**config.mk**
```make
export PLATFORM = asap7
export DESIGN_NAME = alsu_cmd_driver
export DESIGN_NICKNAME = d
export VERILOG_FILES = /design/src/rtl/alsu_cmd_driver.sv
export SDC_FILE = /design/constraint.sdc
export NUM_CORES = 1
export LEC_CHECK = 0
export ABC_AREA = 1
export ABC_CLOCK_PERIOD_IN_PS = 250
export BUFFER_PORTS_ARGS = -buffer_cell BUFx2_ASAP7_75t_R
export CORE_MARGIN = 1
export CORE_UTILIZATION = 53
export CORNER = BC
export CTS_CLUSTER_DIAMETER = 25
export DETAILED_ROUTE_END_ITERATION = 6
export GPL_TIMING_DRIVEN = 0
export PLACE_DENSITY = 0.75
export RECOVER_POWER = 25
export SYNTH_ARGS = -nofsm -noshare
export SYNTH_HDL_FRONTEND = slang
export SYNTH_SLANG_ARGS = --single-unit
export TNS_END_PERCENT = 1
```
**constraint.sdc**
```tcl
# times in ps, capacitances in fF
create_clock -name clk -period 250 [get_ports clk]
set_clock_uncertainty 5 [all_clocks]
set_input_delay 12.5 -clock clk [delete_from_list [all_inputs] [get_ports clk]]
set_output_delay 12.5 -clock clk [all_outputs]
set_load 0.5 [all_outputs]
```
**src/rtl/alsu_cmd_driver.sv**
```systemverilog
// Drives packed ALSU commands onto the ALSU pins and returns each result,
// tagged and in issue order, through a first-word fall-through response FIFO.
module alsu_cmd_driver #(
  parameter int LATENCY   = 2,
  parameter int RSP_DEPTH = 4,
  parameter int TAG_W     = 4
) (
  input  logic             clk,
  input  logic             rst,
  input  logic             cmd_valid,
  output logic             cmd_ready,
  input  logic [21:0]      cmd_data,
  output logic [5:0]       A,
  output logic [5:0]       B,
  output logic [2:0]       opcode,
  output logic             cin,
  output logic             serial_in,
  output logic             direction,
  output logic             red_op_A,
  output logic             red_op_B,
  output logic             bypass_A,
  output logic             bypass_B,
  input  logic [5:0]       alsu_out,
  input  logic [15:0]      alsu_leds,
  output logic             rsp_valid,
  input  logic             rsp_ready,
  output logic [5:0]       rsp_out,
  output logic [15:0]      rsp_leds,
  output logic             rsp_invalid,
  output logic [TAG_W-1:0] rsp_tag
);

  localparam int PTR_W = (RSP_DEPTH > 1) ? $clog2(RSP_DEPTH) : 1;
  localparam int CNT_W = $clog2(RSP_DEPTH + 1);
  localparam logic [CNT_W:0] OCC_LIMIT = (CNT_W+1)'(RSP_DEPTH);

  // Both streams: a word transfers on a rising edge where valid && ready;
  // valid never depends on ready, and data is held stable while valid is high.
  logic       accept;
  logic       capture;
  logic       pop;
  logic [2:0] cmd_op;
  logic       cmd_inv;

  logic [TAG_W-1:0] tag_cnt;
  logic             sr_valid [LATENCY];
  logic [TAG_W-1:0] sr_tag   [LATENCY];
  logic             sr_inv   [LATENCY];

  logic [CNT_W-1:0] inflight_cnt;
  logic [CNT_W-1:0] fifo_cnt;
  logic [CNT_W:0]   occupancy;
  logic [PTR_W-1:0] wr_ptr;
  logic [PTR_W-1:0] rd_ptr;

  logic [5:0]       mem_out  [RSP_DEPTH];
  logic [15:0]      mem_leds [RSP_DEPTH];
  logic             mem_inv  [RSP_DEPTH];
  logic [TAG_W-1:0] mem_tag  [RSP_DEPTH];

  assign cmd_op  = cmd_data[9:7];
  assign cmd_inv = ((cmd_data[3] | cmd_data[2]) & (cmd_op[1] | cmd_op[2]))
                 | (cmd_op[1] & cmd_op[2]);

  // Credits cover in-flight and stored results, so a capture always finds room.
  assign occupancy = {1'b0, inflight_cnt} + {1'b0, fifo_cnt};
  assign cmd_ready = !rst && (occupancy < OCC_LIMIT);
  assign accept    = cmd_valid && cmd_ready;
  assign capture   = sr_valid[LATENCY-1];
  assign rsp_valid = (fifo_cnt != '0);
  assign pop       = rsp_valid && rsp_ready;

  always_ff @(posedge clk or posedge rst) begin
    if (rst) begin
      A         <= '0;
      B         <= '0;
      opcode    <= '0;
      cin       <= 1'b0;
      serial_in <= 1'b0;
      direction <= 1'b0;
      red_op_A  <= 1'b0;
      red_op_B  <= 1'b0;
      bypass_A  <= 1'b0;
      bypass_B  <= 1'b0;
      tag_cnt   <= '0;
    end else if (accept) begin
      A         <= cmd_data[21:16];
      B         <= cmd_data[15:10];
      opcode    <= cmd_op;
      cin       <= cmd_data[6];
      serial_in <= cmd_data[5];
      direction <= cmd_data[4];
      red_op_A  <= cmd_data[3];
      red_op_B  <= cmd_data[2];
      bypass_A  <= cmd_data[1];
      bypass_B  <= cmd_data[0];
      tag_cnt   <= tag_cnt + TAG_W'(1);
    end
  end

  // Stage 0 is loaded on the same edge as the pins; the last stage marks the
  // edge at which that command's result is sampled from the ALSU.
  always_ff @(posedge clk or posedge rst) begin
    if (rst) begin
      for (int i = 0; i < LATENCY; i++) begin
        sr_valid[i] <= 1'b0;
        sr_tag[i]   <= '0;
        sr_inv[i]   <= 1'b0;
      end
    end else begin
      sr_valid[0] <= accept;
      sr_tag[0]   <= tag_cnt;
      sr_inv[0]   <= cmd_inv;
      for (int i = 1; i < LATENCY; i++) begin
        sr_valid[i] <= sr_valid[i-1];
        sr_tag[i]   <= sr_tag[i-1];
        sr_inv[i]   <= sr_inv[i-1];
      end
    end
  end

  always_ff @(posedge clk or posedge rst) begin
    if (rst) begin
      inflight_cnt <= '0;
      fifo_cnt     <= '0;
      wr_ptr       <= '0;
      rd_ptr       <= '0;
    end else begin
      inflight_cnt <= inflight_cnt + CNT_W'(accept) - CNT_W'(capture);
      fifo_cnt     <= fifo_cnt + CNT_W'(capture) - CNT_W'(pop);
      if (capture) wr_ptr <= wr_ptr + PTR_W'(1);
      if (pop)     rd_ptr <= rd_ptr + PTR_W'(1);
    end
  end

  // Pointers wrap naturally because RSP_DEPTH is a power of two.
  always_ff @(posedge clk) begin
    if (capture) begin
      mem_out[wr_ptr]  <= alsu_out;
      mem_leds[wr_ptr] <= alsu_leds;
      mem_inv[wr_ptr]  <= sr_inv[LATENCY-1];
      mem_tag[wr_ptr]  <= sr_tag[LATENCY-1];
    end
  end

  assign rsp_out     = rsp_valid ? mem_out[rd_ptr]  : '0;
  assign rsp_leds    = rsp_valid ? mem_leds[rd_ptr] : '0;
  assign rsp_invalid = rsp_valid ? mem_inv[rd_ptr]  : 1'b0;
  assign rsp_tag     = rsp_valid ? mem_tag[rd_ptr]  : '0;

endmodule

```
======== Word level (Yosys, flattened, before mapping) ========
Memory sizes are Yosys's and may differ from the RTL's.
Cells that the tools add are included.
storage, ports and cells
  register bits ........................... 48
  bits in writable memories ............... 108
  word-level logic and storage cells ...... 50
  memories kept ........................... 4
memories
  name      words  bits a word  read ports  clocked after memory_dff  write ports  RTL line  source
  mem_leds  4      16           1           0                         1            57        logic [15:0] mem_leds [RSP_DEPTH];
  mem_out   4      6            1           0                         1            56        logic [5:0] mem_out [RSP_DEPTH];
  mem_tag   4      4            1           0                         1            59        logic [TAG_W-1:0] mem_tag [RSP_DEPTH];
  mem_inv   4      1            1           0                         1            58        logic mem_inv [RSP_DEPTH];
cells by class
  add/subtract/negate cells ............... 8
  order comparisons ....................... 1
  muxes and demuxes ....................... 6
  bitwise gates (word level) .............. 5
  reduce and logical (&&, ||, !) cells .... 5
operators with widths
  operator                                                               number
  16-bit two-way mux                                                     1
  3-bit by 1-bit adder with 3-bit output                                 2
  6-bit two-way mux                                                      1
  3-bit by 1-bit subtractor with 3-bit output                            2
  2-bit by 1-bit adder with 2-bit output (second input constant)         2
  3-bit by 3-bit adder with 4-bit output                                 1
  4-bit by 1-bit adder with 4-bit output (second input constant)         1
  4-bit by 3-bit < comparator with 1-bit output (second input constant)  1
  4-bit two-way mux                                                      1
  1-bit logical AND                                                      3
  1-bit two-way mux                                                      3
  1-bit OR                                                               3
  3-bit nonzero test                                                     1
  1-bit bitwise AND                                                      2
  1-bit logical NOT                                                      1

======== Longest topological paths before layout ========
Gate-level depths: netlist of run 1.
  depth after elaboration ................. 6
  mapped depth ............................ 9

======== Worst setup path before layout of run 1 ========
OpenSTA, ideal clock, no wires.
  kind .................................... flip-flop to flip-flop
  start point ............................. reg inflight_cnt[1]
  end point ............................... reg inflight_cnt[2]
  arrival time ............................ 234.1 ps
  path slack .............................. -3.8 ps
  cell stages (with the launch flop) ...... 9
  cells stage by stage .................... DFFASRHQNx1 > NAND2x2 > OAI21x1 > NAND3x2 > BUFx12f > NOR2x1 > FAx1 > XOR2x2 > XOR2x2
on the way
  cells in the longest elaborated chain, start to end .. 6
RTL lines
  item                                             RTL line  source
  start, declared                                  50        logic [CNT_W-1:0] inflight_cnt;
  start signal, assigned                           129       inflight_cnt <= inflight_cnt + CNT_W'(accept) - CNT_W'(capture);
  3-bit by 3-bit adder with 4-bit output           66        assign occupancy = {1'b0, inflight_cnt} + {1'b0, fifo_cnt};
  4-bit by 3-bit < comparator with 1-bit output    67        assign cmd_ready = !rst && (occupancy < OCC_LIMIT);
  1-bit logical AND                                67
  1-bit logical AND                                68        assign accept = cmd_valid && cmd_ready;
  3-bit by 1-bit adder with 3-bit output (*)       129
  3-bit by 1-bit subtractor with 3-bit output (*)  129
Every way passes the cells marked *; elsewhere a longest branch is shown, timed or not.
A chain may end at the register's enable or synchronous reset.

======== Worst setup path in the final report of run 1 ========
  start point ............................. reg rd_ptr[1]
  end point ............................... out rsp_tag[2]
on the way
  cells in the longest elaborated chain, start to end .. 2
RTL lines
  item                    RTL line  source
  start, declared         54        logic [PTR_W-1:0] rd_ptr;
  start signal, assigned  132       if (pop) rd_ptr <= rd_ptr + PTR_W'(1);
  memory 4 x 4 bit        -
  4-bit two-way mux       149       assign rsp_tag = rsp_valid ? mem_tag[rd_ptr] : '0;
  end, declared           30        output logic [TAG_W-1:0] rsp_tag
Every way passes these cells.

==> reports/metrics.csv, run 1 <==
metric,value,unit
status,"complete, no violations",
crit path max fanout,10,
largest net degree at the start of global routing,50,
Mapped Avg Cell Area,0.144,sq um
gr usage total,0.111,
WP data required,233,ps
die height,16.1,um
I/O pin count,99,
switching power,0.439,mW
final setup violation count,0,
clock share of power,0.530,
Final min period,247,ps
Hold Crit Class,in2reg,
RSZ-0062 raised after global routing,true,
critical path launch point type,flop,
Finished Layout Cells,1230,
busiest grt layer,M2,
"Distinct cells, synth",31,
clk root buf,BUFx4,
pre-CTS WS,-7.36,ps
Slew Limit Fails,0,
DR iter-0 viols,152,
vias per cell,6.48,
Worst-Margin Slew,169,ps
vias in the first global route,7839,
Max Buffers Root-to-Sink,2,
Syn Inst Count,736,
"FF+latch count, synth",156,
GR Layer Usage M4,0.0309,
Sequential Power Share,0.410,
Rel. slew slack,0.473,
CP Class,reg2out,
Buf/Inv on CP,3,
Detail Route Antenna Nets,0,
slowest cell delay on critical path,42,ps
VDD IR-drop max,5.69,mV
pwr dens,14600,nW/um^2
"Seq/Total Area, Yosys",0.470,
number of buffers created by CTS,17,
first-pass GRT wire length,3760,um
Sw Ratio,0.215,
cells along the critical path,"INVx1, BUFx2, AO21x1, AO21x1, AOI21x1, BUFx2",
mapped cell area,106,sq um
M2 global-route usage,0.243,
dpl cell area,118,sq um
Worst path top cell family by delay,buffers and inverters,
Yosys Warn Count,1,
Crit. End Element,output pin,
initial cell density of the core,0.534,
die area,260,sq um
Final period util,0.989,
number of clock sinks,156,
area grow syn2layout,32.8,%
routability cong.,0.555,
Lkg Pwr,90.8,nW
worst setup margin,2.79,ps
share of layout cells above drive strength 1,0.504,
gr ovfl total,0,
TritonCTS clock tree,built,
# DRC,0,
Multi-input gate area,48.8,sq um
setup TNS,0,ps
combinational power share,0.061,
final wirelength,2270,um
worst skew pair latency,63,ps
1st-pass router iterations,3,
drt wl/cell,1.85,um
maximum capacitance violations,0,
final number of hold-violating endpoints,0,
H-Tree Depth,4,
Diodes inserted,0,
clk slew on worst S/H paths,13,ps
Slowest cell on crit path,DFFASRHQNx1,
Nets,1163,
hold slack,1.67,ps
# fillers,937,
Max Fclk,4.05,GHz
Vias,7965,
placed cell count,984,
M3 usage,0.235,
core area,198,sq um
Detail Placement HPWL,1370,um
post-route design area,140,sq um
Register Area,49.7,sq um
port buffer count,97,
row count,52,
Die X,16.1,um
Internal Power,1.60,mW
crit path DAT,230,ps
registers in the layout, indices dropped and copies added, names as in the netlist, 3 cells and up:
signal        count
A                 6
B                 6
fifo_cnt          3
inflight_cnt      3
mem_inv           4
mem_leds         64
mem_out          24
mem_tag          16
opcode            3
sr_tag            8
tag_cnt           4
power groups by stage:
stage          registers [mW]  logic (mW)  clock network, mW
2_1_floorplan           0.863      0.0412                  0
3_3_place_gp            0.863      0.0725                  0
3_5_place_dp            0.863      0.0726                  0
4_1_cts                 0.838       0.120               1.09
5_1_grt                 0.836       0.130               1.11
6_report                0.837       0.124               1.08
kinds of logic (layout without fill, tap and decap cells):
logic type	count (synthesis)	in the layout	share of synthesized area
xor+xnor	11	11	0.0167
flops	156	156	0.470
fa+ha+maj	3	3	0.00510
simple gates	185	185	0.180
compound gates	276	276	0.260
other cells	1	48	0.000414
buf+inv	104	447	0.0684
Yosys cell counts, drive strengths merged:
master       n  area [sq um]
OA211        1         0.117
MAJ          1         0.131
AO21       108          9.45
TIEHI        1        0.0437
NAND2      118          10.5
INV         50          2.20
NAND3        3         0.612
DFFHQN     108          31.5
OR2          1        0.0875
NOR3         1         0.160
DFFASRHQN   48          18.2
OAI21        4         0.467
FA           2         0.408
AND2         2         0.175
XNOR2        2         0.321
AND3         3         0.262
AOI21       53          6.18
XOR2         9          1.44
OR3          2         0.175
OA21       109          11.1
BUF         54          5.03
NOR2        55          7.03
OAI22        1         0.146
through the flow:
stage	power, mW	util
2_1_floorplan	0.904	-
3_3_place_gp	0.935	0.596
3_5_place_dp	0.935	0.596
4_1_cts	2.04	0.706
5_1_grt	2.08	0.710
6_report	2.04	0.710
layout by cell type, fill, tap and decap left out, types with 4 or more instances in the layout:
| master | Yosys | final |
|---|---|---|
| BUFx2 | 27 | 334 |
| BUFx10 | 0 | 16 |
| AOI21x1 | 53 | 53 |
| NAND2x1 | 115 | 115 |
| OA21x2 | 109 | 109 |
| BUFx4f | 6 | 6 |
| NOR2x2 | 38 | 39 |
| DFFASRHQNx1 | 48 | 48 |
| AO21x1 | 108 | 108 |
| BUFx24 | 0 | 4 |
| OAI21x1 | 4 | 4 |
| XOR2x2 | 9 | 9 |
| INVx1 | 49 | 48 |
| NOR2x1 | 17 | 16 |
| BUFx6f | 3 | 8 |
| DFFHQNx1 | 108 | 108 |
| BUFx3 | 16 | 17 |
| TIEHIx1 | 1 | 48 |
| INVx2 | 1 | 4 |
what timing repair did:
action | 4_1_cts | 5_1_grt
hold endpoints to repair | 169 | 53
resized for setup | 5 | 7
hold buffers | 206 | 3
cloned | 0 | 1
setup buffers | 1 | 3
pin swaps | 0 | 1
endpoints found under the setup margin | 14 | 27
routing by layer:
layer	routed length [um]	part of all wire
M3	1190	0.52
M6	0	0
M5	61	0.027
M2	850	0.37
M4	169	0.074
M7	0	0
tightest hold or removal path, delay by kind of cell:
kind            cells  cell delay, ps
compound gates      1              17
buf+inv             4              50
path summary, 6_finish.rpt:
path,end,depth (start not counted),slack (ps),startpoint
setup / recovery,rsp_tag[2],6,3,rd_ptr[1]
hold / removal,mem_leds[1][4],5,2,alsu_leds[4]
setup reg to reg,inflight_cnt[2],9,15,fifo_cnt[1]
hold reg to reg,sr_tag[2],1,24,sr_tag[6]
max in group asynchronous,wr_ptr[0],4,191,rst
min in group asynchronous,inflight_cnt[2],4,4,rst
layout make-up:
| type | count | area share |
|---|---|---|
| multi-input combinational | 475 | 0.348 |
| sequential | 156 | 0.354 |
| buffer | 54 | 0.0380 |
| tap | 104 | 0.0216 |
| clock inverter | 5 | 0.00291 |
| tie | 48 | 0.0149 |
| clock buffer | 27 | 0.0433 |
| timing repair buffer | 311 | 0.162 |
| inverter | 50 | 0.0158 |
(Power assumes the default switching activity.)
==> inputs of run 2 (changes only) <==
--- a/config.mk
+++ b/config.mk
@@ -8,10 +8,8 @@
 export ABC_AREA = 1
 export ABC_CLOCK_PERIOD_IN_PS = 250
 export BUFFER_PORTS_ARGS = -buffer_cell BUFx2_ASAP7_75t_R
-export CORE_MARGIN = 1
 export CORE_UTILIZATION = 53
 export CORNER = BC
-export CTS_CLUSTER_DIAMETER = 25
 export DETAILED_ROUTE_END_ITERATION = 6
 export GPL_TIMING_DRIVEN = 0
 export PLACE_DENSITY = 0.75
==> constraint.sdc (replaced) <==
# times in ps, capacitances in fF
create_clock -name clk -period 250 [get_ports clk]
set_clock_uncertainty 5 [all_clocks]
set_input_delay 37.5 -clock clk [delete_from_list [all_inputs] [get_ports clk]]
set_output_delay 37.5 -clock clk [all_outputs]
set_load 0.5 [all_outputs]
==> run 2 against run 1 <==
  * The run now ends with negative setup slack unresolved
  * Power shrank 0.57%
  * Sequential power about the same
  * Design area is 3.8% lower
  * Utilization decreased by 2.7 points
  * Sequential share of layout area rose by 1.4 points
  * Flip-flop and latch count stayed put
  * Critical path depth unchanged
  * Maximum frequency down 3.9%
  * Setup slack got worse by 10 ps
  * Global-route usage is 0.79 points lower
  * Count of clock-buffer cells in the layout unchanged
  * First-iteration DRC count up 11%
  * Critical path type unchanged
  * Critical endpoint is now rsp_out[2]
==> reports/metrics.csv, run 2 (synthesis gave the netlist of run 1 again) <==
metric,value,unit
drt wl/cell,1.89,um
DR iter-0 viols,169,
worst skew pair latency,62,ps
pwr dens,15000,nW/um^2
port buffer count,97,
number of buffers created by CTS,17,
share of layout cells above drive strength 1,0.458,
status,finished with violations,
setup TNS,-138,ps
most flop-heavy register,mem_leds,
utilization after layout,0.683,
# DRC,0,
clk slew on worst S/H paths,13,ps
row count,52,
worst setup margin,-7.34,ps
final number of hold-violating endpoints,0,
violated checks,negative setup slack,
Lkg Pwr,88.9,nW
die area,260,sq um
critical path launch point type,flop,
post-route design area,135,sq um
biggest regs,"mem_leds (64), mem_out (24), mem_tag (16)",
routability cong.,0.555,
Hold Crit Class,in2reg,
Finished Layout Cells,1130,
first-pass GRT wire length,3490,um
Die X,16.1,um
# fillers,991,
most frequent cells in the layout,"BUFx2 (199), NAND2x1 (115), OA21x2 (109)",
I/O pin count,99,
gr usage total,0.103,
crit path DAT,215,ps
Worst-Margin Slew,119,ps
maximum capacitance violations,0,
"commonest non-fill, non-tap cell in the layout",BUFx2,
CP Class,reg2out,
final setup violation count,28,
clk root buf,BUFx4,
largest net degree at the start of global routing,50,
initial cell density of the core,0.534,
Vias,7429,
Rel. slew slack,0.628,
final wirelength,2130,um
placed cell count,984,
vias per cell,6.57,
WP data required,208,ps
Final period util,1.03,
Crit. End Element,output pin,
VDD IR-drop max,5.56,mV
Max Fclk,3.89,GHz
TritonCTS clock tree,built,
die height,16.1,um
max reg flops,64,
dpl cell area,118,sq um
crit path max fanout,10,
Diodes inserted,0,
number of clock sinks,156,
Max Buffers Root-to-Sink,2,
Detail Placement HPWL,1370,um
Nets,1063,
vias in the first global route,7285,
Slew Limit Fails,0,
gr ovfl total,0,
H-Tree Depth,4,
1st-pass router iterations,2,
Final min period,257,ps
area grow syn2layout,27.8,%
RSZ-0062 raised after global routing,true,
Detail Route Antenna Nets,0,
core area,198,sq um
## run 2: cell count changes in the layout (fill, tap and decap cells not counted), moves of 2 or more
cell / change
BUFx6f: +6
INVx1: -2
INVx3: +2
BUFx3: +22
BUFx12f: +5
BUFx4f: +2
BUFx2: -135
## run 2: final cells by class
type                            count  area, sq um  area share
Timing Repair Buffer              211         16.0       0.119
Tap cell                          104         3.03      0.0224
Clock buffer                       27         6.08      0.0450
Multi-Input combinational cell    475         49.0       0.362
Inverter                           50         2.30      0.0170
Buffer                             54         6.55      0.0484
Tie cell                           48         2.10      0.0155
Clock inverter                      5        0.408     0.00302
Sequential cell                   156         49.7       0.368
## run 2: metrics by stage
step	worst slack [ps]	hold WS [ps]	power, mW
after global placement	-13.6	26.0	0.935
after detailed placement	-17.1	26.3	0.935
after floorplan	2.50	25.8	0.904
after CTS	-7.58	0.00305	2.03
final	-7.34	3.43	2.03
after global routing	-16.2	0.511	2.07
## run 2: critical path: stages (launching register included)
cell	delay [ps]
DFFASRHQNx1	54
BUFx6f	22
BUFx6f	16
AO21x1	17
AO21x1	17
AOI21x1	10
BUFx2	15
## run 2: worst paths after layout
| check | endpoint | cells past startpoint | from | slack [ps] |
|---|---|---|---|---|
| max | rsp_out[2] | 6 | rd_ptr[1] | -7 |
| min | mem_leds[3][4] | 3 | alsu_leds[4] | 3 |
| max reg2reg | inflight_cnt[2] | 10 | fifo_cnt[1] | -6 |
| min reg2reg | sr_tag[2] | 1 | sr_tag[6] | 24 |
| max in group asynchronous | A[5] | 3 | rst | 197 |
| min in group asynchronous | A[3] | 3 | rst | 6 |
## run 2: layer usage
| layer | vias to the layer above | routed length, um | track usage | part of all wire |
|---|---|---|---|---|
| M1 | 2903 | - | - | - |
| M2 | 4093 | 813 | 0.229 | 0.38 |
| M3 | 371 | 1110 | 0.215 | 0.52 |
| M4 | 62 | 161 | 0.0296 | 0.075 |
| M5 | 0 | 53 | 0.0273 | 0.025 |
| M6 | 0 | 0 | 0 | 0 |
| M7 | - | 0 | 0 | 0 |
## run 2: what timing repair did
action	4_1_cts	5_1_grt
setup endpoints to repair	30	29
hold endpoints to repair	162	25
hold buffers	94	7
pin swaps	3	5
resized for setup	39	30
setup buffers	6	5
gates cloned	0	2
## run 2: power breakdown
part           switching [mW]  internal [mW]  leakage, nW  total [mW]
Sequential           0.000436          0.837         22.2       0.837
Combinational          0.0560         0.0589         60.5       0.115
Clock                   0.378          0.702         6.20        1.08
Total                   0.435           1.60         88.9        2.03
